The PDK used here is IHP SG13G2 with a modified .lib file: the timing, capacitance and power values were changed, while the .lef, .gds and wire RC files are unchanged. All results below are for the modified .lib, and differ from what the original PDK gives.

### src/rtl/multicycle_ctrl_pkg.sv
// multicycle_ctrl_pkg: state encoding, opcode constants and select codes shared
// by the multicycle controller and its output decoder.
package multicycle_ctrl_pkg;
   typedef enum logic [3:0] {
      S_RESET, S_FETCH, S_DECODE, S_MEMADR, S_MEMRD, S_MEMWB, S_MEMWR, S_EXEC,
      S_RWB, S_BRANCH, S_JUMP, S_JAL, S_JR, S_IMMEX, S_IMMWB, S_TRAP
   } state_t;
   localparam logic [5:0] OP_R = 6'h00, OP_LW = 6'h23, OP_SW = 6'h2B, OP_BEQ = 6'h04;
   localparam logic [5:0] OP_J = 6'h02, OP_JAL = 6'h03, OP_ADDI = 6'h08, OP_SUBI = 6'h09;
   localparam logic [5:0] FN_JR = 6'h08;
   localparam logic [2:0] ALU_ADD = 3'd0, ALU_SUB = 3'd1, ALU_ADDI = 3'd2, ALU_SUBI = 3'd3, ALU_RTYPE = 3'd4;
   localparam logic [1:0] RD_RT = 2'd0, RD_RD = 2'd1, RD_RA = 2'd2;
   localparam logic [1:0] M2R_ALU = 2'd0, M2R_MEM = 2'd1, M2R_PC = 2'd2;
   localparam logic [1:0] SRCB_REG = 2'd0, SRCB_4 = 2'd1, SRCB_IMM = 2'd2, SRCB_IMM_SH = 2'd3;
   localparam logic [1:0] PCS_ALU = 2'd0, PCS_ALU_OUT = 2'd1, PCS_JUMP = 2'd2, PCS_RS = 2'd3;
   typedef struct packed {
      logic       pc_write;
      logic       pc_write_cond;
      logic       ir_write;
      logic       iord;
      logic       mem_read;
      logic       mem_write;
      logic       reg_write;
      logic       alu_src_a;
      logic [1:0] reg_dst;
      logic [1:0] mem_to_reg;
      logic [1:0] alu_src_b;
      logic [1:0] pc_source;
      logic [2:0] alu_op;
      logic       retire;
      logic       illegal;
   } ctrl_t;
endpackage

### src/rtl/multicycle_ctrl_decode.sv
// multicycle_ctrl_decode: state to control-strobe decode; mem_ready only gates
// the handshake-completion strobes in FETCH and MEMWR.
module multicycle_ctrl_decode
   import multicycle_ctrl_pkg::*;
(
   input  state_t     state,
   input  logic       mem_ready,
   input  logic [5:0] opcode,
   output ctrl_t      ctrl
);
   always_comb begin
      ctrl = '0;
      case (state)
         S_FETCH: begin
            ctrl.mem_read = 1'b1;
            ctrl.alu_src_b = SRCB_4;
            ctrl.alu_op = ALU_ADD;
            ctrl.pc_source = PCS_ALU;
            ctrl.ir_write = mem_ready;
            ctrl.pc_write = mem_ready;
         end
         S_DECODE: ctrl.alu_src_b = SRCB_IMM_SH;
         S_MEMADR: begin
            ctrl.alu_src_a = 1'b1;
            ctrl.alu_src_b = SRCB_IMM;
         end
         S_MEMRD: begin
            ctrl.mem_read = 1'b1;
            ctrl.iord = 1'b1;
         end
         S_MEMWB: begin
            ctrl.reg_write = 1'b1;
            ctrl.reg_dst = RD_RT;
            ctrl.mem_to_reg = M2R_MEM;
            ctrl.retire = 1'b1;
         end
         S_MEMWR: begin
            ctrl.mem_write = 1'b1;
            ctrl.iord = 1'b1;
            ctrl.retire = mem_ready;
         end
         S_EXEC: begin
            ctrl.alu_src_a = 1'b1;
            ctrl.alu_src_b = SRCB_REG;
            ctrl.alu_op = ALU_RTYPE;
         end
         S_RWB: begin
            ctrl.reg_write = 1'b1;
            ctrl.reg_dst = RD_RD;
            ctrl.mem_to_reg = M2R_ALU;
            ctrl.retire = 1'b1;
         end
         S_BRANCH: begin
            ctrl.alu_src_a = 1'b1;
            ctrl.alu_op = ALU_SUB;
            ctrl.pc_write_cond = 1'b1;
            ctrl.pc_source = PCS_ALU_OUT;
            ctrl.retire = 1'b1;
         end
         S_JUMP: begin
            ctrl.pc_write = 1'b1;
            ctrl.pc_source = PCS_JUMP;
            ctrl.retire = 1'b1;
         end
         S_JAL: begin
            ctrl.pc_write = 1'b1;
            ctrl.pc_source = PCS_JUMP;
            ctrl.reg_write = 1'b1;
            ctrl.reg_dst = RD_RA;
            ctrl.mem_to_reg = M2R_PC;
            ctrl.retire = 1'b1;
         end
         S_JR: begin
            ctrl.pc_write = 1'b1;
            ctrl.pc_source = PCS_RS;
            ctrl.retire = 1'b1;
         end
         S_IMMEX: begin
            ctrl.alu_src_a = 1'b1;
            ctrl.alu_src_b = SRCB_IMM;
            ctrl.alu_op = opcode == OP_SUBI ? ALU_SUBI : ALU_ADDI;
         end
         S_IMMWB: begin
            ctrl.reg_write = 1'b1;
            ctrl.reg_dst = RD_RT;
            ctrl.mem_to_reg = M2R_ALU;
            ctrl.retire = 1'b1;
         end
         S_TRAP: ctrl.illegal = 1'b1;
         default: ctrl = '0;
      endcase
   end
endmodule

### src/rtl/multicycle_ctrl.sv
// multicycle_ctrl: multicycle MIPS-style control FSM; state register and
// next-state logic here, output decode in multicycle_ctrl_decode.
module multicycle_ctrl
   import multicycle_ctrl_pkg::*;
#(
   parameter int ALUOP_W = 3
) (
   input  logic               clk,
   input  logic               rst,
   input  logic [5:0]         opcode,
   input  logic [5:0]         funct,
   input  logic               mem_ready,
   output logic               pc_write,
   output logic               pc_write_cond,
   output logic               ir_write,
   output logic               iord,
   output logic               mem_read,
   output logic               mem_write,
   output logic               reg_write,
   output logic               alu_src_a,
   output logic [1:0]         reg_dst,
   output logic [1:0]         mem_to_reg,
   output logic [1:0]         alu_src_b,
   output logic [1:0]         pc_source,
   output logic [ALUOP_W-1:0] alu_op,
   output logic               retire,
   output logic               illegal,
   output logic [3:0]         state_o
);
   state_t state, next;
   logic armed;
   ctrl_t ctrl;
   // armed delays leaving RESET by one edge so FETCH starts on the second edge after release
   always_ff @(posedge clk or posedge rst)
      if (rst) begin
         state <= S_RESET;
         armed <= 1'b0;
      end else begin
         state <= next;
         armed <= 1'b1;
      end
   always_comb begin
      next = state;
      case (state)
         S_RESET: next = armed ? S_FETCH : S_RESET;
         S_FETCH: next = mem_ready ? S_DECODE : S_FETCH;
         S_DECODE:
            case (opcode)
               OP_LW, OP_SW: next = S_MEMADR;
               OP_R: next = funct == FN_JR ? S_JR : S_EXEC;
               OP_BEQ: next = S_BRANCH;
               OP_J: next = S_JUMP;
               OP_JAL: next = S_JAL;
               OP_ADDI, OP_SUBI: next = S_IMMEX;
               default: next = S_TRAP;
            endcase
         S_MEMADR: next = opcode == OP_SW ? S_MEMWR : S_MEMRD;
         S_MEMRD: next = mem_ready ? S_MEMWB : S_MEMRD;
         S_MEMWR: next = mem_ready ? S_FETCH : S_MEMWR;
         S_EXEC: next = S_RWB;
         S_IMMEX: next = S_IMMWB;
         S_TRAP: next = S_TRAP;
         default: next = S_FETCH;
      endcase
   end
   multicycle_ctrl_decode u_decode (
      .state(state),
      .mem_ready(mem_ready),
      .opcode(opcode),
      .ctrl(ctrl)
   );
   assign pc_write = ctrl.pc_write;
   assign pc_write_cond = ctrl.pc_write_cond;
   assign ir_write = ctrl.ir_write;
   assign iord = ctrl.iord;
   assign mem_read = ctrl.mem_read;
   assign mem_write = ctrl.mem_write;
   assign reg_write = ctrl.reg_write;
   assign alu_src_a = ctrl.alu_src_a;
   assign reg_dst = ctrl.reg_dst;
   assign mem_to_reg = ctrl.mem_to_reg;
   assign alu_src_b = ctrl.alu_src_b;
   assign pc_source = ctrl.pc_source;
   assign alu_op = ALUOP_W'(ctrl.alu_op);
   assign retire = ctrl.retire;
   assign illegal = ctrl.illegal;
   assign state_o = state;
endmodule
### config.mk
export PLATFORM = ihp-sg13g2
export DESIGN_NAME = multicycle_ctrl
export DESIGN_NICKNAME = d
export VERILOG_FILES = /design/src/rtl/multicycle_ctrl_pkg.sv /design/src/rtl/multicycle_ctrl_decode.sv /design/src/rtl/multicycle_ctrl.sv
export SDC_FILE = /design/constraint.sdc
export NUM_CORES = 1
export LEC_CHECK = 0
export ABC_CLOCK_PERIOD_IN_PS = 1900
export BUFFER_PORTS_ARGS = -buffer_cell sg13g2_buf_2
export CELL_PAD_IN_SITES_DETAIL_PLACEMENT = 1
export CELL_PAD_IN_SITES_GLOBAL_PLACEMENT = 1
export CORE_AREA = 20 20 83 86
export CTS_BUF_LIST = sg13g2_buf_4
export CTS_CLUSTER_DIAMETER = 30
export CTS_CLUSTER_SIZE = 4
export DETAILED_ROUTE_END_ITERATION = 10
export DIE_AREA = 0 0 103 106
export GPL_TIMING_DRIVEN = 0
export LIB_FILES = /design/modified/sg13g2_stdcell_typ_1p20V_25C.lib
export PLACE_DENSITY_LB_ADDON = 0.2
export SYNTH_ARGS = -nofsm -noshare
export SYNTH_HDL_FRONTEND = slang
export SYNTH_SLANG_ARGS = --single-unit
export TNS_END_PERCENT = 100
### constraint.sdc
create_clock -name clk -period 1.9 [get_ports clk]
set_input_delay 0.095 -clock clk [delete_from_list [all_inputs] [get_ports clk]]
set_output_delay 0.095 -clock clk [all_outputs]
set_load 0.005 [all_outputs]
### ihp-sg13g2_excerpts/config.mk
# From ihp-sg13g2/config.mk (excerpt)
# A value set with ?= is a default, which the design's own settings replace.
export DONT_USE_CELLS += \
sg13g2_lgcp_1 \
sg13g2_sighold \
sg13g2_slgcp_1 \
sg13g2_dfrbp_2
export MIN_ROUTING_LAYER    ?= Metal2
export MAX_ROUTING_LAYER    ?= Metal5
### ihp-sg13g2_excerpts/tech.lef
# From ihp-sg13g2/lef/sg13g2_tech.lef (excerpt)
LAYER Metal1
  TYPE ROUTING ;
  DIRECTION HORIZONTAL ;
  PITCH 0.42 ;
  WIDTH 0.16 ;
END Metal1
LAYER Metal2
  TYPE ROUTING ;
  DIRECTION VERTICAL ;
  PITCH 0.48 ;
  WIDTH 0.20 ;
END Metal2
LAYER Metal3
  TYPE ROUTING ;
  DIRECTION HORIZONTAL ;
  PITCH 0.42 ;
  WIDTH 0.20 ;
END Metal3
LAYER Metal4
  TYPE ROUTING ;
  DIRECTION VERTICAL ;
  PITCH 0.48 ;
  WIDTH 0.20 ;
END Metal4
LAYER Metal5
  TYPE ROUTING ;
  DIRECTION HORIZONTAL ;
  PITCH 0.42 ;
  WIDTH 0.20 ;
END Metal5
# From ihp-sg13g2/lef/sg13g2_stdcell.lef (excerpt)
SITE CoreSite
  CLASS CORE ;
  SIZE 0.48 BY 3.78 ;
END CoreSite
### ihp-sg13g2_excerpts/setRC.tcl
# From ihp-sg13g2/setRC.tcl (excerpt)
# Resistance in kohm and capacitance in pF, per um of wire. Final timing uses extracted values instead.
set_layer_rc -layer Metal2 -resistance 2.53519E-03 -capacitance 1.69121E-04
set_layer_rc -layer Metal3 -resistance 1.54329E-03 -capacitance 1.82832E-04
set_layer_rc -layer Metal4 -resistance 6.31424E-04 -capacitance 1.66454E-04
set_layer_rc -layer Metal5 -resistance 6.84051E-04 -capacitance 8.57431E-05
set_wire_rc -signal -resistance 2.07259E-03 -capacitance 1.73072E-04
set_wire_rc -clock -resistance 2.48603E-03 -capacitance 1.44812E-04
### ihp-sg13g2_excerpts/modified/cells.lib
/* Modified .lib (not the original IHP SG13G2 values) */
/* Excerpt of the modified library that the flow read. It holds, for a selection of cell families,
   the type with the most total area after synthesis of the first run. Some cells of the worst setup
   path after synthesis of the first run are included. Some of that path's arcs have their delay
   table, with only the index points near the path's slews and loads. The other tables are samples,
   cut to their first index points. Everything else is left out. */
/* /design/modified/sg13g2_stdcell_typ_1p20V_25C.lib (modified) */
library (sg13g2_stdcell_typ_1p20V_25C) {
  delay_model : table_lookup;
  capacitive_load_unit (1,pf);
  leakage_power_unit : "1pW";
  time_unit : "1ns";
  voltage_unit : "1V";
  nom_voltage : 1.2;
  power_lut_template (POWER_7x7ds1) {
    variable_1 : input_transition_time;
    variable_2 : total_output_net_capacitance;
  }
  lu_table_template (TIMING_DELAY_7x7ds1) {
    variable_1 : input_net_transition;
    variable_2 : total_output_net_capacitance;
  }
  power_lut_template (passive_POWER_7x1ds1) {
    variable_1 : input_transition_time;
  }
  cell (sg13g2_a21oi_1) {
    area : 9.072;
    cell_leakage_power : 299.93;
    pin (Y) {
      direction : "output";
      function : "!((A1*A2)+B1)";
      timing () {
        related_pin : "A1";
        timing_sense : negative_unate;
        timing_type : combinational;
        cell_rise (TIMING_DELAY_7x7ds1) {
          index_1 ("0.0186, 0.0966");
          index_2 ("0.001, 0.0234");
          values ( \
            "0.0492557, 0.187638", \
            "0.0762802, 0.22172" \
          );
        }
      }
    }
    pin (A1) {
      direction : "input";
      capacitance : 0.00352629;
    }
    pin (A2) {
      direction : "input";
      capacitance : 0.0035679;
    }
    pin (B1) {
      direction : "input";
      capacitance : 0.0033676;
    }
  }
  cell (sg13g2_and4_1) {
    area : 14.5152;
    cell_leakage_power : 311.413;
    pin (X) {
      direction : "output";
      function : "(A*B*C*D)";
      timing () {
        related_pin : "A";
        timing_sense : positive_unate;
        timing_type : combinational;
        cell_rise (TIMING_DELAY_7x7ds1) {
          index_1 ("0.0186, 0.0966");
          index_2 ("0.001, 0.0234");
          values ( \
            "0.166123, 0.287109", \
            "0.210036, 0.332023" \
          );
        }
      }
    }
    pin (A) {
      direction : "input";
      capacitance : 0.00244086;
    }
    pin (B) {
      direction : "input";
      capacitance : 0.00257066;
    }
    pin (C) {
      direction : "input";
      capacitance : 0.00256593;
    }
    pin (D) {
      direction : "input";
      capacitance : 0.00257412;
    }
  }
  cell (sg13g2_buf_1) {
    area : 7.2576;
    pin (X) {
      direction : "output";
      function : "A";
      timing () {
        related_pin : "A";
        timing_sense : positive_unate;
        timing_type : combinational;
        cell_rise (TIMING_DELAY_7x7ds1) {
          index_1 ("0.0966, 0.174, 0.3294");
          index_2 ("0.001, 0.0234");
          values ( \
            "0.137737, 0.247718", \
            "0.172288, 0.283493", \
            "0.220627, 0.336489" \
          );
        }
      }
    }
    pin (A) {
      direction : "input";
      capacitance : 0.00230866;
    }
  }
  cell (sg13g2_buf_2) {
    area : 9.072;
    pin (X) {
      direction : "output";
      function : "A";
      timing () {
        related_pin : "A";
        timing_sense : positive_unate;
        timing_type : combinational;
        cell_rise (TIMING_DELAY_7x7ds1) {
          index_1 ("0.0966, 0.174, 0.3294, 0.6408");
          index_2 ("0.001, 0.0468");
          values ( \
            "0.155224, 0.27344", \
            "0.195437, 0.316112", \
            "0.253635, 0.38133", \
            "0.333555, 0.477663" \
          );
        }
      }
    }
    pin (A) {
      direction : "input";
      capacitance : 0.00267165;
    }
  }
  cell (sg13g2_buf_8) {
    area : 23.5872;
    cell_leakage_power : 1101.38;
    pin (X) {
      direction : "output";
      function : "A";
    }
    pin (A) {
      direction : "input";
      capacitance : 0.0087371;
    }
  }
  cell (sg13g2_dfrbpq_1) {
    area : 48.9888;
    cell_leakage_power : 1026.14;
    pin (Q) {
      direction : "output";
      function : "IQ";
      timing () {
        related_pin : "CLK";
        timing_sense : non_unate;
        timing_type : rising_edge;
        cell_rise (TIMING_DELAY_7x7ds1) {
          index_1 ("0.0186, 0.0966, 0.174");
          index_2 ("0.0234, 0.039");
          values ( \
            "0.358921, 0.429093", \
            "0.420717, 0.491077", \
            "0.462105, 0.532447" \
          );
        }
      }
    }
    pin (CLK) {
      direction : "input";
      capacitance : 0.00351749;
      internal_power () {
        rise_power (passive_POWER_7x1ds1) {
          index_1 ("0.0186, 0.0966");
          values ( \
            "0.0119305, 0.0115133" \
          );
        }
      }
    }
    pin (D) {
      direction : "input";
      capacitance : 0.00180292;
    }
    pin (RESET_B) {
      direction : "input";
      capacitance : 0.00646006;
    }
    ff (IQ,IQN) {
      clear : "RESET_B'";
      clocked_on : "CLK";
      next_state : "D";
    }
  }
  cell (sg13g2_inv_1) {
    area : 5.4432;
    cell_leakage_power : 141.127;
    pin (Y) {
      direction : "output";
      function : "!(A)";
      timing () {
        related_pin : "A";
        timing_sense : negative_unate;
        timing_type : combinational;
        cell_rise (TIMING_DELAY_7x7ds1) {
          index_1 ("0.0186, 0.0966");
          index_2 ("0.001, 0.0234");
          values ( \
            "0.0265285, 0.109517", \
            "0.0513851, 0.164319" \
          );
        }
      }
    }
    pin (A) {
      direction : "input";
      capacitance : 0.00395708;
    }
  }
  cell (sg13g2_nand2_1) {
    area : 7.2576;
    cell_leakage_power : 212.051;
    pin (Y) {
      direction : "output";
      function : "!(A*B)";
      timing () {
        related_pin : "B";
        timing_sense : negative_unate;
        timing_type : combinational;
        cell_fall (TIMING_DELAY_7x7ds1) {
          index_1 ("0.0186, 0.0966, 0.174, 0.3294");
          index_2 ("0.001, 0.0234");
          values ( \
            "0.0557468, 0.203798", \
            "0.0949141, 0.262445", \
            "0.117614, 0.312211", \
            "0.14681, 0.393662" \
          );
        }
      }
    }
    pin (A) {
      direction : "input";
      capacitance : 0.00294365;
    }
    pin (B) {
      direction : "input";
      capacitance : 0.00303768;
    }
  }
  cell (sg13g2_nor2_1) {
    area : 7.2576;
    cell_leakage_power : 142.628;
    pin (Y) {
      direction : "output";
      function : "!(A+B)";
      timing () {
        related_pin : "A";
        timing_sense : negative_unate;
        timing_type : combinational;
        cell_rise (TIMING_DELAY_7x7ds1) {
          index_1 ("0.0186, 0.0966, 0.174, 0.3294");
          index_2 ("0.001, 0.0234");
          values ( \
            "0.0662777, 0.273209", \
            "0.103665, 0.322383", \
            "0.123979, 0.36529", \
            "0.148844, 0.440763" \
          );
        }
      }
      internal_power () {
        related_pin : "B";
        rise_power (POWER_7x7ds1) {
          index_1 ("0.0186, 0.0966, 0.174");
          index_2 ("0.001, 0.0234");
          values ( \
            "0.00203968, 0.00242118", \
            "0.00196351, 0.00218989", \
            "0.00210421, 0.0021697" \
          );
        }
      }
    }
    pin (A) {
      direction : "input";
      capacitance : 0.00352719;
    }
    pin (B) {
      direction : "input";
      capacitance : 0.00338611;
    }
  }
  cell (sg13g2_o21ai_1) {
    area : 9.072;
    cell_leakage_power : 267.21;
    pin (Y) {
      direction : "output";
      function : "!((A1+A2)*B1)";
      timing () {
        related_pin : "A1";
        timing_sense : negative_unate;
        timing_type : combinational;
        cell_rise (TIMING_DELAY_7x7ds1) {
          index_1 ("0.0186, 0.0966");
          index_2 ("0.001, 0.0234, 0.039");
          values ( \
            "0.0688467, 0.230336, 0.340914", \
            "0.0982087, 0.263713, 0.374582" \
          );
        }
      }
      internal_power () {
        related_pin : "B1";
        rise_power (POWER_7x7ds1) {
          index_1 ("0.0186, 0.0966");
          index_2 ("0.001, 0.0234");
          values ( \
            "0.00267552, 0.00348686", \
            "0.00243322, 0.00311398" \
          );
        }
      }
    }
    pin (A1) {
      direction : "input";
      capacitance : 0.00387728;
    }
    pin (A2) {
      direction : "input";
      capacitance : 0.00384169;
    }
    pin (B1) {
      direction : "input";
      capacitance : 0.00369107;
    }
  }
  cell (sg13g2_or2_1) {
    area : 9.072;
    cell_leakage_power : 210.258;
    pin (X) {
      direction : "output";
      function : "(A+B)";
      timing () {
        related_pin : "A";
        timing_sense : positive_unate;
        timing_type : combinational;
        cell_rise (TIMING_DELAY_7x7ds1) {
          index_1 ("0.0186, 0.0966");
          index_2 ("0.001, 0.0234");
          values ( \
            "0.0749677, 0.162714", \
            "0.124395, 0.212837" \
          );
        }
      }
    }
    pin (A) {
      direction : "input";
      capacitance : 0.00241938;
    }
    pin (B) {
      direction : "input";
      capacitance : 0.00225118;
    }
  }
  cell (sg13g2_tiehi) {
    area : 7.2576;
    cell_leakage_power : 113.81;
    pin (L_HI) {
      direction : "output";
      function : "1";
    }
  }
  cell (sg13g2_xnor2_1) {
    area : 14.5152;
    cell_leakage_power : 508.342;
    pin (Y) {
      direction : "output";
      function : "!(A^B)";
      timing () {
        related_pin : "A";
        timing_sense : non_unate;
        timing_type : combinational;
        cell_rise (TIMING_DELAY_7x7ds1) {
          index_1 ("0.0186, 0.0966");
          index_2 ("0.001, 0.0234, 0.039");
          values ( \
            "0.0897536, 0.307585, 0.455973", \
            "0.135197, 0.360662, 0.50965" \
          );
        }
      }
    }
    pin (A) {
      direction : "input";
      capacitance : 0.00618397;
    }
    pin (B) {
      direction : "input";
      capacitance : 0.00559714;
    }
  }
}
The following results are with the modified .lib, not the original.
# The excerpt's cells in the synthesized netlist of the first run
# synth_cells_by_type
cell_type	n	area_um2
dfrbpq_1	5	244.9
nor2_1	19	137.9
o21ai_1	11	99.8
buf_8	4	94.3
a21oi_1	10	90.7
nand2_1	9	65.3
inv_1	9	49.0
xnor2_1	2	29.0
or2_1	2	18.1
and4_1	1	14.5
buf_2	1	9.1
buf_1	1	7.3
tiehi	1	7.3
types not in the excerpt (15)	40	439.0
all cells	115	1306.3

# Worst setup path after synthesis of the first run, arc by arc
# No wires, ideal clock.
# synth_launch
path_kind	register -> output
launch_clk_at_ns	0.0000
# synth_arcs
cell_type	arc	edges	input_slew_ns	fanout	load_pF	cell_delay_ns
dfrbpq_1	CLK to Q	rise to rise	0.0000	8	0.0268	0.3594
buf_2	A to X	rise to rise	0.1891	10	0.0372	0.2969
nand2_1	B to Y	rise to fall	0.1468	3	0.0102	0.1854
nor2_1	A to Y	fall to rise	0.1306	2	0.0073	0.1773
buf_1	A to X	rise to rise	0.1514	1	0.0050	0.1820
# synth_capture
arrival_time_ns	1.2009
required_ns	1.8050
path_slack_ns	0.6041

The following results are with the modified .lib, not the original.
==> results of run 1 <==
==> flip-flops by register name, summed over array words and instances, names as in the netlist <==
name,cells
armed,1
state_o,4
==> cell usage after synthesis <==
library cell / n / share of area, %
nor3_1: 5 / 3.5
nor2_2: 2 / 1.7
nor2b_1: 6 / 4.2
buf_4: 2 / 2.2
buf_1: 1 / 0.56
nand2b_1: 4 / 2.8
nand4_1: 6 / 5.0
nand2_1: 9 / 5.0
and3_1: 1 / 0.97
nor4_2: 1 / 1.7
a21oi_1: 10 / 6.9
xnor2_1: 2 / 2.2
and4_1: 1 / 1.1
a21o_1: 4 / 3.9
nand3b_1: 1 / 0.97
a22oi_1: 2 / 1.7
a221oi_1: 1 / 1.1
nor2_1: 19 / 11
or2_1: 2 / 1.4
inv_1: 9 / 3.8
nand2b_2: 1 / 1.1
nor4_1: 1 / 0.83
o21ai_1: 11 / 7.6
buf_8: 4 / 7.2
buf_2: 1 / 0.69
dfrbpq_1: 5 / 19
nand3_1: 3 / 2.1
tiehi: 1 / 0.56
==> repair_timing <==
| item | in CTS | in global routing |
|---|---|---|
| pin swaps | 0 | 1 |
| resized for setup | 16 | 3 |
| setup endpoints to repair | 18 | 5 |
| setup buffers | 0 | 8 |
==> worst min path at each step <==
stage,start,depth (start not counted),slack [ps],end
after floorplan,mem_ready,1,290,ir_write
after global placement,state_o[3],1,500,state_o[3]
after detailed placement,state_o[3],1,530,state_o[3]
after CTS,opcode[4],4,220,state_o[1]
after global routing,opcode[4],4,230,state_o[1]
final,opcode[4],4,220,state_o[1]
==> cells in the final DEF, fill, tap and decap left out, drive strengths merged, types with 2 or more instances in the layout <==
cell type and n:
a22oi 2, dfrbpq 5, nand3 3, or2 2, xnor2 2, inv 9, a21o 4, nand4 6
nand2 9, o21ai 11, nand2b 5, nor4 2, buf 63, nor3 5, nor2 21, a21oi 10
nor2b 6
==> metal layers <==
layer   up-vias  share of wire [%]  global-route usage (%)
Metal3        8                 37                    6.85
Metal5        -                  0                       0
Metal2      432                 61                    14.7
Metal1      504                  -                       -
Metal4        0                1.2                       0
==> power by group <==
group | internal (µW) | switching (µW) | total, µW
clock | 101 | 35.4 | 136
combinational | 543 | 442 | 985
sequential | 222 | 25.6 | 247
total | 865 | 503 | 1370
==> logic make-up after synthesis <==
group           count (synthesis)  share of synthesized area (%)
compound gates                 28                           21.2
xor+xnor                        2                           2.22
buf+inv                        17                           14.4
flops                           5                           18.8
other cells                     1                          0.556
simple gates                   62                           42.8
==> critical path: stages, from the launching register on <==
cell,delay [ps]
dfrbpq_2,360
buf_8,170
buf_8,120
buf_4,200
nand2_2,160
nor2_2,130
buf_1,160
buf_2,150
==> area by class of cell <==
type	count	area, µm²
tie	1	7.26
buffer	7	125
inverter	9	49.0
fill	310	1900
sequential	5	250
multi-input combinational	92	880
timing repair buffer	52	506
clock buffer	4	58.1
==> per-stage QoR <==
step / setup WS, ps / power (µW)
global placement: 278 / 1080
global route: -18.8 / 1450
finish: 61.5 / 1370
detailed placement: -405 / 1120
CTS: 11.2 / 1310
floorplan: 604 / 785
==> results by group, run 1 <==
Placement
  – GP Congestion: 0.523
  – Placed instance count: 159
  – Post-DP HPWL: roughly 3300 µm
  – Placed cell area: 1700 µm²
  – Buffers on Ports: 39

Final layout
  – Final core utilization: 49.7%
  – Antenna diodes: 0
  – Layout area overhead: 43.6%
  – Share of cells above drive strength 1: 39.4%
  – Post-route cell area: 1880 µm²
  – Final std cells w/o fill: 170
  – Nets: 186

Clock network
  – Worst-skew pair later-pin latency: just under 300 ps
  – CTS clock-pin slew for the worst setup and hold paths: about 60 ps
  – Hold_buf cts: 0
  – H-tree levels: 1
  – Clk buf depth: 2
  – Clock sinks: 5
  – CTS Root Cell: buf_4
  – CTS Buf Count: 3
  – CTS tree: done

Critical path
  – Critical path arrival: 1740 ps
  – Max Fanout on Critical Path: 8
  – Worst r2r dst: state_o[0]
  – Worst Setup SP: state_o[3]
  – Startpoint types: flip-flop
  – CP Data Required Time: 1800 ps
  – Reg2Reg Setup Slack: 260 ps
  – Worst reg2reg path depth: 7
  – Worst R2R Start: state_o[3]
  – Setup CP Type: flip-flop to output port
  – Worst Setup EP: reg_dst[1]
  – Worst setup EP type: output port

Pwr
  – Peak supply drop: 3810 µV
  – Leak Pwr: 0.213 µW
  – Power Density: between 700 and 800 nW/µm²

Global route
  – Largest net degree at the start of global routing: 9
  – Initial antenna violation count: 0
  – Total congestion overflow: 0
  – First-pass GRT wire length: 6110 µm
  – GRT Util Overall: a little over 5%
  – Number of global-route vias before repair: 936

Synthesis
  – Seq cells post-synth: 5
  – Synth cell types: 28
  – Mean post-synth cell area: 11.4 µm²
  – Syn Nets: 130
  – Cell area after synthesis: approximately 1300 µm²
  – Post-synthesis cell count: 115
  – Sequential cell area fraction in the yosys report: between 10% and 20%
  – Yosys warning total: 1

Drt
  – Wire per inst: 24.7 µm
  – Via count: 944
  – WL Metal4: approximately 51 µm
  – Wl on Metal2: between 2000 and 3000 µm
  – Post-route ant nets: 0
  – Metal3 routed WL: about 1600 µm
  – Vias per inst: 5.55
  – Initial drt markers: 73
  – DRT Pass-1 Iters: 4
  – DR DRC count: 0
  – Routed WL: between 4000 and 5000 µm

STA
  – Least-Margin Pin Slew: around 350 ps
  – Slew HR: 86.1%
  – Fmax: 544 MHz
  – Final Hold Viols: 0
  – Final hold slack: roughly 220 ps
  – Clock skew: about 1.2 ps
  – Final Max Slew Viols: 0
  – Setup TNS: 0 ps
  – Final setup vio count: 0
  – Min cycle time layout: 1840 ps
  – Post-route clock period utilization: a little over nine tenths
  – Max-fanout violation count: 0
  – RSZ-0062 raised after global routing: yes

Floorplanning
  – IO Pins: 40
  – Core area: 3770 µm²
  – Die area: between 10,000 and 15,000 µm²
  – Die W: roughly 100 µm
  – Row count: 16
  – Tapcells: 0
  – Initial core utilization: 34.6%
  – Die H: 106 µm

Job
  – Max_cap viols: 0

Worst hold path
  – Hold WC Path Type: primary input to flip-flop

Status
  – Run status: complete, no violations
Note: power is estimated with default switching activity, not from simulation.
==> inputs of run 2 (changes only) <==
--- a/config.mk
+++ b/config.mk
@@ -10,7 +10,6 @@
 export CELL_PAD_IN_SITES_DETAIL_PLACEMENT = 1
 export CELL_PAD_IN_SITES_GLOBAL_PLACEMENT = 1
 export CORE_AREA = 20 20 83 86
-export CTS_BUF_LIST = sg13g2_buf_4
 export CTS_CLUSTER_DIAMETER = 30
 export CTS_CLUSTER_SIZE = 4
 export DETAILED_ROUTE_END_ITERATION = 10
The following results are with the modified .lib, not the original.
==> results by group, run 2 (synthesis results as in run 1) <==
Status
  – Run status: complete, no violations (unchanged)

Final layout
  – Most common cell after layout, fill and taps aside: buf_2 (unchanged)
  – Share of cells above drive strength 1: 38.9% (was 39.4%)
  – Commonest non-fill, non-tap cells in the layout: buf_2, nor2_1, o21ai_1, a21oi_1, inv_1 (unchanged)
  – Largest register FFs: 4 (unchanged)
  – Antenna diodes: 0 (unchanged)
  – Layout area overhead: 41.1% (was 43.6%)
  – Nets: 183 (was 186)

Drt
  – Routed WL: 4160 µm (was 4190 µm)
  – DR DRC count: 0 (unchanged)
  – WL Metal4: 31 µm (was 51 µm)
  – Initial drt markers: 70 (was 73)
  – Wl on Metal2: 2600 µm (was 2580 µm)
  – Post-route ant nets: 0 (unchanged)
  – Wire per inst: 24.9 µm (was 24.7 µm)
  – Metal3 routed WL: 1540 µm (was 1570 µm)
  – Via count: 931 (was 944)
  – DRT Pass-1 Iters: 4 (unchanged)
  – Vias per inst: 5.57 (was 5.55)

STA
  – Post-route clock period utilization: 97.2% (was 96.8%)
  – Final Max Slew Viols: 0 (unchanged)
  – RSZ-0062 raised after global routing: yes (unchanged)
  – Least-Margin Pin Slew: 351 ps (was 349 ps)
  – Min cycle time layout: 1850 ps (was 1840 ps)
  – Max-fanout violation count: 0 (unchanged)
  – Final Hold Viols: 0 (unchanged)
  – Fmax: 542 MHz (was 544 MHz)
  – Slew HR: 86.0% (was 86.1%)
  – Post-route setup slack: 53.5 ps (was 61.5 ps)
  – Setup TNS: 0 ps (unchanged)
  – Final hold slack: 226 ps (was 220 ps)
  – Final setup vio count: 0 (unchanged)
  – Clock skew: 1.05 ps (was 1.17 ps)

Pwr
  – P_sw: 498 µW (was 503 µW)
  – Comb pwr share: 73.8% (was 72.0%)
  – Reg power frac: 18.7% (was 18.1%)
  – Peak supply drop: 3840 µV (was 3810 µV)
  – Switch share: 37.6% (was 36.8%)
  – Clock Power Share: 7.5% (was 10.0%)
  – Power Density: 719 nW/µm² (was 729 nW/µm²)
  – Int Power: 827 µW (was 865 µW)
  – Leak Pwr: 0.215 µW (was 0.213 µW)

Floorplanning
  – IO Pins: 40 (unchanged)
  – Die area: 10,900 µm² (unchanged)
  – Row count: 16 (unchanged)
  – Initial core utilization: 34.6% (unchanged)
  – Tapcells: 0 (unchanged)
  – Core area: 3770 µm² (unchanged)
  – Die W: 103 µm (unchanged)
  – Die H: 106 µm (unchanged)

Clock network
  – CTS Root Cell: buf_2 (was buf_4)
  – CTS Buf Count: 3 (unchanged)
  – CTS tree: done (unchanged)
  – Worst-skew pair later-pin latency: 270 ps (was 290 ps)
  – Clock sinks: 5 (unchanged)
  – Clk buf depth: 2 (unchanged)
  – H-tree levels: 1 (unchanged)
  – CTS clock-pin slew for the worst setup and hold paths: 70 ps (was 60 ps)
  – Hold_buf cts: 0 (unchanged)

Placement
  – GP Congestion: 0.523 (unchanged)
  – Post-DP HPWL: 3330 µm (unchanged)
  – Worst slack, placed: -405 ps (unchanged)
  – Buffers on Ports: 39 (unchanged)

Global route
  – Number of global-route vias before repair: 945 (was 936)
  – First-pass GRT wire length: 6190 µm (was 6110 µm)
  – Initial antenna violation count: 0 (unchanged)
  – Total congestion overflow: 0 (unchanged)
  – GRT Util Overall: 5.17% (was 5.08%)
  – Largest net degree at the start of global routing: 9 (unchanged)

Critical path
  – CP Data Required Time: 1800 ps (about the same)
  – Max Fanout on Critical Path: 7 (was 8)
  – Critical path arrival: 1750 ps (was 1740 ps)
  – Startpoint types: flip-flop (unchanged)
  – Setup CP Type: flip-flop to output port (unchanged)
  – Worst setup EP type: output port (unchanged)

Job
  – Max_cap viols: 0 (unchanged)

Worst hold path
  – Hold WC Path Type: primary input to flip-flop (unchanged)
## run 2: changes by cell type in the layout (fill, tap and decap cells not counted), sizes merged
cell / before / now
buf: 63 / 60
## run 2: path summary, 6_finish.rpt
| kind | depth (start not counted) | to | from | slack, ps |
|---|---|---|---|---|
| worst max-delay path | 6 | reg_write | state_o[1] | 50 |
| worst min-delay path | 4 | state_o[1] | opcode[4] | 230 |
| worst max register to register | 6 | state_o[1] | state_o[2] | 410 |
| worst min register to register | 3 | state_o[1] | state_o[3] | 720 |
| max in group asynchronous | 2 | state_o[2] | rst | 1530 |
| min in group asynchronous | 2 | state_o[0] | rst | 340 |
## run 2: timing repair
| action | 4_1_cts | 5_1_grt |
|---|---|---|
| pin swaps | 0 | 2 |
| cloned | 0 | 0 |
| setup buffers | 0 | 5 |
| setup endpoints to repair | 18 | 9 |
| gates resized for setup | 17 | 3 |
## run 2: critical path, stage by stage, from the launching register on
cell and delay (ps):
dfrbpq_2 380, buf_1 150, nand2b_2 250, nor2_1 250, a21oi_1 90, o21ai_1 160, buf_2 200
## run 2: cell type report
cell class,instances,area (µm²)
Clock buffer,4,41.7
Sequential cell,5,250
Multi-Input combinational cell,92,880
Inverter,9,49.0
Timing Repair Buffer,49,490
Fill cell,316,1930
Buffer,7,125
Tie cell,1,7.26
## run 2: power by group through the flow
stage | Combinational, µW | Sequential, µW | Clock [µW]
after global routing | 1050 | 252 | 108
after CTS | 952 | 245 | 99.3
final | 978 | 248 | 99.3
after floorplan | 546 | 239 | 0
after global placement | 836 | 242 | 0
after detailed placement | 876 | 244 | 0
## run 2: routing by layer
layer   share of wire [%]  vias to the layer above  GRT usage, %
Metal3                 37                       12          6.85
Metal1                  -                      499             -
Metal4               0.74                        0             0
Metal5                  0                        -             0
Metal2                 62                      420          15.1
## run 2: stage by stage
stage,utilization [%],cells,power [µW],instance area [µm²]
floorplan,-,115,785,1310
global placement,44.0,154,1080,1660
detailed placement,45.0,159,1120,1700
CTS,47.8,163,1300,1810
global route,48.8,167,1410,1840
finish,48.8,167,1330,1840
==> inputs of run 3 (changes only) <==
--- a/config.mk
+++ b/config.mk
@@ -5,6 +5,7 @@
 export SDC_FILE = /design/constraint.sdc
 export NUM_CORES = 1
 export LEC_CHECK = 0
+export ABC_AREA = 1
 export ABC_CLOCK_PERIOD_IN_PS = 1900
 export BUFFER_PORTS_ARGS = -buffer_cell sg13g2_buf_2
 export CELL_PAD_IN_SITES_DETAIL_PLACEMENT = 1
The following results are with the modified .lib, not the original.
==> results by group, run 3 <==
Final layout
  – Layout area overhead: 38.7% (was 41.1%)
  – Post-route cell area: 1580 µm² (was 1840 µm²)
  – Fillers: 323 (was 316)
  – Share of cells above drive strength 1: 39.4% (was 38.9%)
  – Nets: 176 (was 183)
  – Commonest non-fill, non-tap cells in the layout: buf_2, inv_1, nor2_1, nand2_1, o21ai_1 (was buf_2, nor2_1, o21ai_1, a21oi_1, inv_1)
  – Antenna diodes: 0 (unchanged)
  – Largest register FFs: 4 (unchanged)
  – Most common cell after layout, fill and taps aside: buf_2 (unchanged)
  – Register Area: 250 µm² (unchanged)
  – Area occupied by multi-input gates: 715 µm² (was 880 µm²)

STA
  – Max-fanout violation count: 0 (unchanged)
  – Clock skew: 0.133 ps (was 1.05 ps)
  – Post-route clock period utilization: 94.4% (was 97.2%)
  – Least-Margin Pin Slew: 211 ps (was 351 ps)
  – Final hold slack: 213 ps (was 226 ps)
  – Slew HR: 91.6% (was 86.0%)
  – Min cycle time layout: 1790 ps (was 1850 ps)
  – Post-route setup slack: 107 ps (was 53.5 ps)
  – Final setup vio count: 0 (unchanged)
  – Fmax: 558 MHz (was 542 MHz)
  – Setup TNS: 0 ps (unchanged)
  – Final Hold Viols: 0 (unchanged)
  – Final Max Slew Viols: 0 (unchanged)

Clock network
  – H-tree levels: 1 (unchanged)
  – Clk buf depth: 2 (unchanged)
  – CTS clock-pin slew for the worst setup and hold paths: 70 ps (about the same)
  – Worst-skew pair later-pin latency: 240 ps (was 270 ps)
  – CTS tree: done (unchanged)
  – Clock sinks: 5 (unchanged)
  – CTS Buf Count: 3 (unchanged)
  – CTS Root Cell: buf_2 (unchanged)

Synthesis
  – Sequential cell area fraction in the yosys report: 21.5% (was 18.8%)
  – Post-synthesis compound-gate area fraction: 18.6% (was 21.2%)
  – Multiplexer share of the synthesized area: 0% (unchanged)
  – Simple-gate portion of the synthesized area: 43.8% (was 42.8%)
  – Cell area after synthesis: 1140 µm² (was 1310 µm²)
  – Ys flop type: dfrbpq_1 (unchanged)
  – Syn Nets: 127 (was 130)
  – Largest family of logic cells by synthesized area: simple AND/OR/NAND/NOR gates (unchanged)
  – Post-synthesis xor/xnor area fraction: 0% (was 2.22%)
  – Area contributors post-synth: dfrbpq_1, nor2_1, inv_1, nand2_1, o21ai_1 (was dfrbpq_1, nor2_1, o21ai_1, buf_8, a21oi_1)
  – Most numerous cell in the Yosys netlist: inv_1 (was nor2_1)
  – Yosys warning total: 1 (unchanged)
  – Cell taking the most area after synthesis: dfrbpq_1 (unchanged)
  – Seq cells post-synth: 5 (unchanged)
  – Post-synth top area share: 21.5% (was 18.8%)
  – Mean post-synth cell area: 10.2 µm² (was 11.4 µm²)
  – Synth cell types: 24 (was 28)
  – Synth cell count leaders: inv_1, nor2_1, nand2_1, o21ai_1, nor2_2 (was nor2_1, o21ai_1, a21oi_1, inv_1, nand2_1)
  – Post-synthesis cell count: 112 (was 115)

Drt
  – DR DRC count: 0 (unchanged)
  – Wl on Metal2: 2010 µm (was 2600 µm)
  – WL Metal4: 12 µm (was 31 µm)
  – Via count: 790 (was 931)
  – DRT Pass-1 Iters: 3 (was 4)
  – Initial drt markers: 31 (was 70)
  – Routed WL: 3460 µm (was 4160 µm)
  – Metal3 routed WL: 1440 µm (was 1540 µm)
  – Post-route ant nets: 0 (unchanged)
  – Wire per inst: 21.6 µm (was 24.9 µm)
  – Vias per inst: 4.94 (was 5.57)

Placement
  – GP Congestion: 0.549 (was 0.523)
  – Worst slack, placed: 177 ps (was -405 ps)
  – Post-DP HPWL: 3050 µm (was 3330 µm)
  – Buffers on Ports: 39 (unchanged)
  – Placed cell area: 1490 µm² (was 1700 µm²)

Status
  – Run status: complete, no violations (unchanged)

Critical path
  – Startpoint types: flip-flop (unchanged)
  – Crit path top cell by count: nor2_2
  – CP Data Required Time: 1800 ps (about the same)
  – Slowest cell on crit path: dfrbpq_2 (unchanged)
  – CP Cell Sequence: nor2_2 -> inv_1 -> nor2_2 -> inv_1 -> nor2_2 -> or2_1 -> buf_2 (was buf_1 -> nand2b_2 -> nor2_1 -> a21oi_1 -> o21ai_1 -> buf_2)
  – CP bufs+invs: 3 (was 2)
  – Worst setup EP type: output port (unchanged)
  – Max Fanout on Critical Path: 5 (was 7)
  – Max incr delay on CP: 400 ps (was 380 ps)
  – Setup CP Type: flip-flop to output port (unchanged)
  – Top delay family on crit path: simple AND/OR/NAND/NOR gates (unchanged)
  – Critical path arrival: 1700 ps (was 1750 ps)

Floorplanning
  – Initial core utilization: 30.2% (was 34.6%)
  – Tapcells: 0 (unchanged)
  – Row count: 16 (unchanged)
  – Die area: 10,900 µm² (unchanged)
  – Die W: 103 µm (unchanged)
  – Die H: 106 µm (unchanged)
  – Core area: 3770 µm² (unchanged)
  – IO Pins: 40 (unchanged)

Job
  – Max_cap viols: 0 (unchanged)

Global route
  – First-pass GRT wire length: 5240 µm (was 6190 µm)
  – Total congestion overflow: 0 (unchanged)
  – Largest net degree at the start of global routing: 9 (unchanged)
  – GRT Util Overall: 4.32% (was 5.17%)
  – Initial antenna violation count: 0 (unchanged)
  – Number of global-route vias before repair: 796 (was 945)

Pwr
  – Power Density: 558 nW/µm² (was 719 nW/µm²)
  – Peak supply drop: 7470 µV (was 3840 µV)
  – Leak Pwr: 0.247 µW (was 0.215 µW)
  – Total power draw: 882 µW (was 1330 µW)

Worst hold path
  – Hold WC Path Type: primary input to flip-flop (unchanged)
==> run 3: cell type report <==
| class | instances | area share, % |
|---|---|---|
| plain buffers | 2 | 1.95 |
| tie cells | 1 | 0.459 |
| flip-flops and latches | 5 | 15.8 |
| multi-input cells | 79 | 45.2 |
| clock buffers | 4 | 2.64 |
| inverters | 25 | 9.18 |
| repair buffers | 44 | 24.7 |
==> run 3: metal layers <==
metal   vias up  share of wire, %  global-route usage [%]
Metal4        0              0.35                       0
Metal5        -                 0                       0
Metal2      337                58                    12.1
Metal1      447                 -                       -
Metal3        6                42                    6.09
==> run 3: cell families (layout without fill, tap and decap cells) <==
group                  after synthesis  after routing
DFF                                  5              5
and+or+nand+nor                     58             58
AOI/OAI and AO/OA                   21             21
buffers and inverters               27             75
other                                1              1
==> run 3: report_power, final <==
group          switching (µW)  internal, µW  total, µW
Combinational             264           273        538
Sequential               38.1           214        252
Clock                    26.8          65.4       92.4
Total                     329           553        882
==> run 3: metrics by stage <==
| stage | cells | util, % |
|---|---|---|
| floorplan | 112 | - |
| global placement | 151 | 39.6 |
| detailed placement | 151 | 39.6 |
| CTS | 155 | 40.8 |
| global route | 160 | 41.9 |
| finish | 160 | 41.9 |
==> run 3: final timing paths <==
path / cells past startpoint / slack [ps] / start / end
max: 7 / 110 / state_o[3] / pc_write
min: 3 / 210 / opcode[3] / state_o[1]
max reg2reg: 6 / 380 / state_o[1] / state_o[0]
min reg2reg: 4 / 700 / armed / state_o[0]
max in group asynchronous: 2 / 1510 / rst / state_o[1]
min in group asynchronous: 2 / 360 / rst / state_o[3]
==> run 3: what timing repair did <==
item / in CTS / in global routing
hold buffers: 0 / 0
pin swaps: 2 / 2
setup buffers: 0 / 5
gates resized for setup: 1 / 3
hold endpoints to repair: 0 / 0
endpoints found under the setup margin: 3 / 8
==> run 3: worst min-delay path: stages <==
cell,delay (ps)
buf_2,120
a221oi_1,100
o21ai_1,40
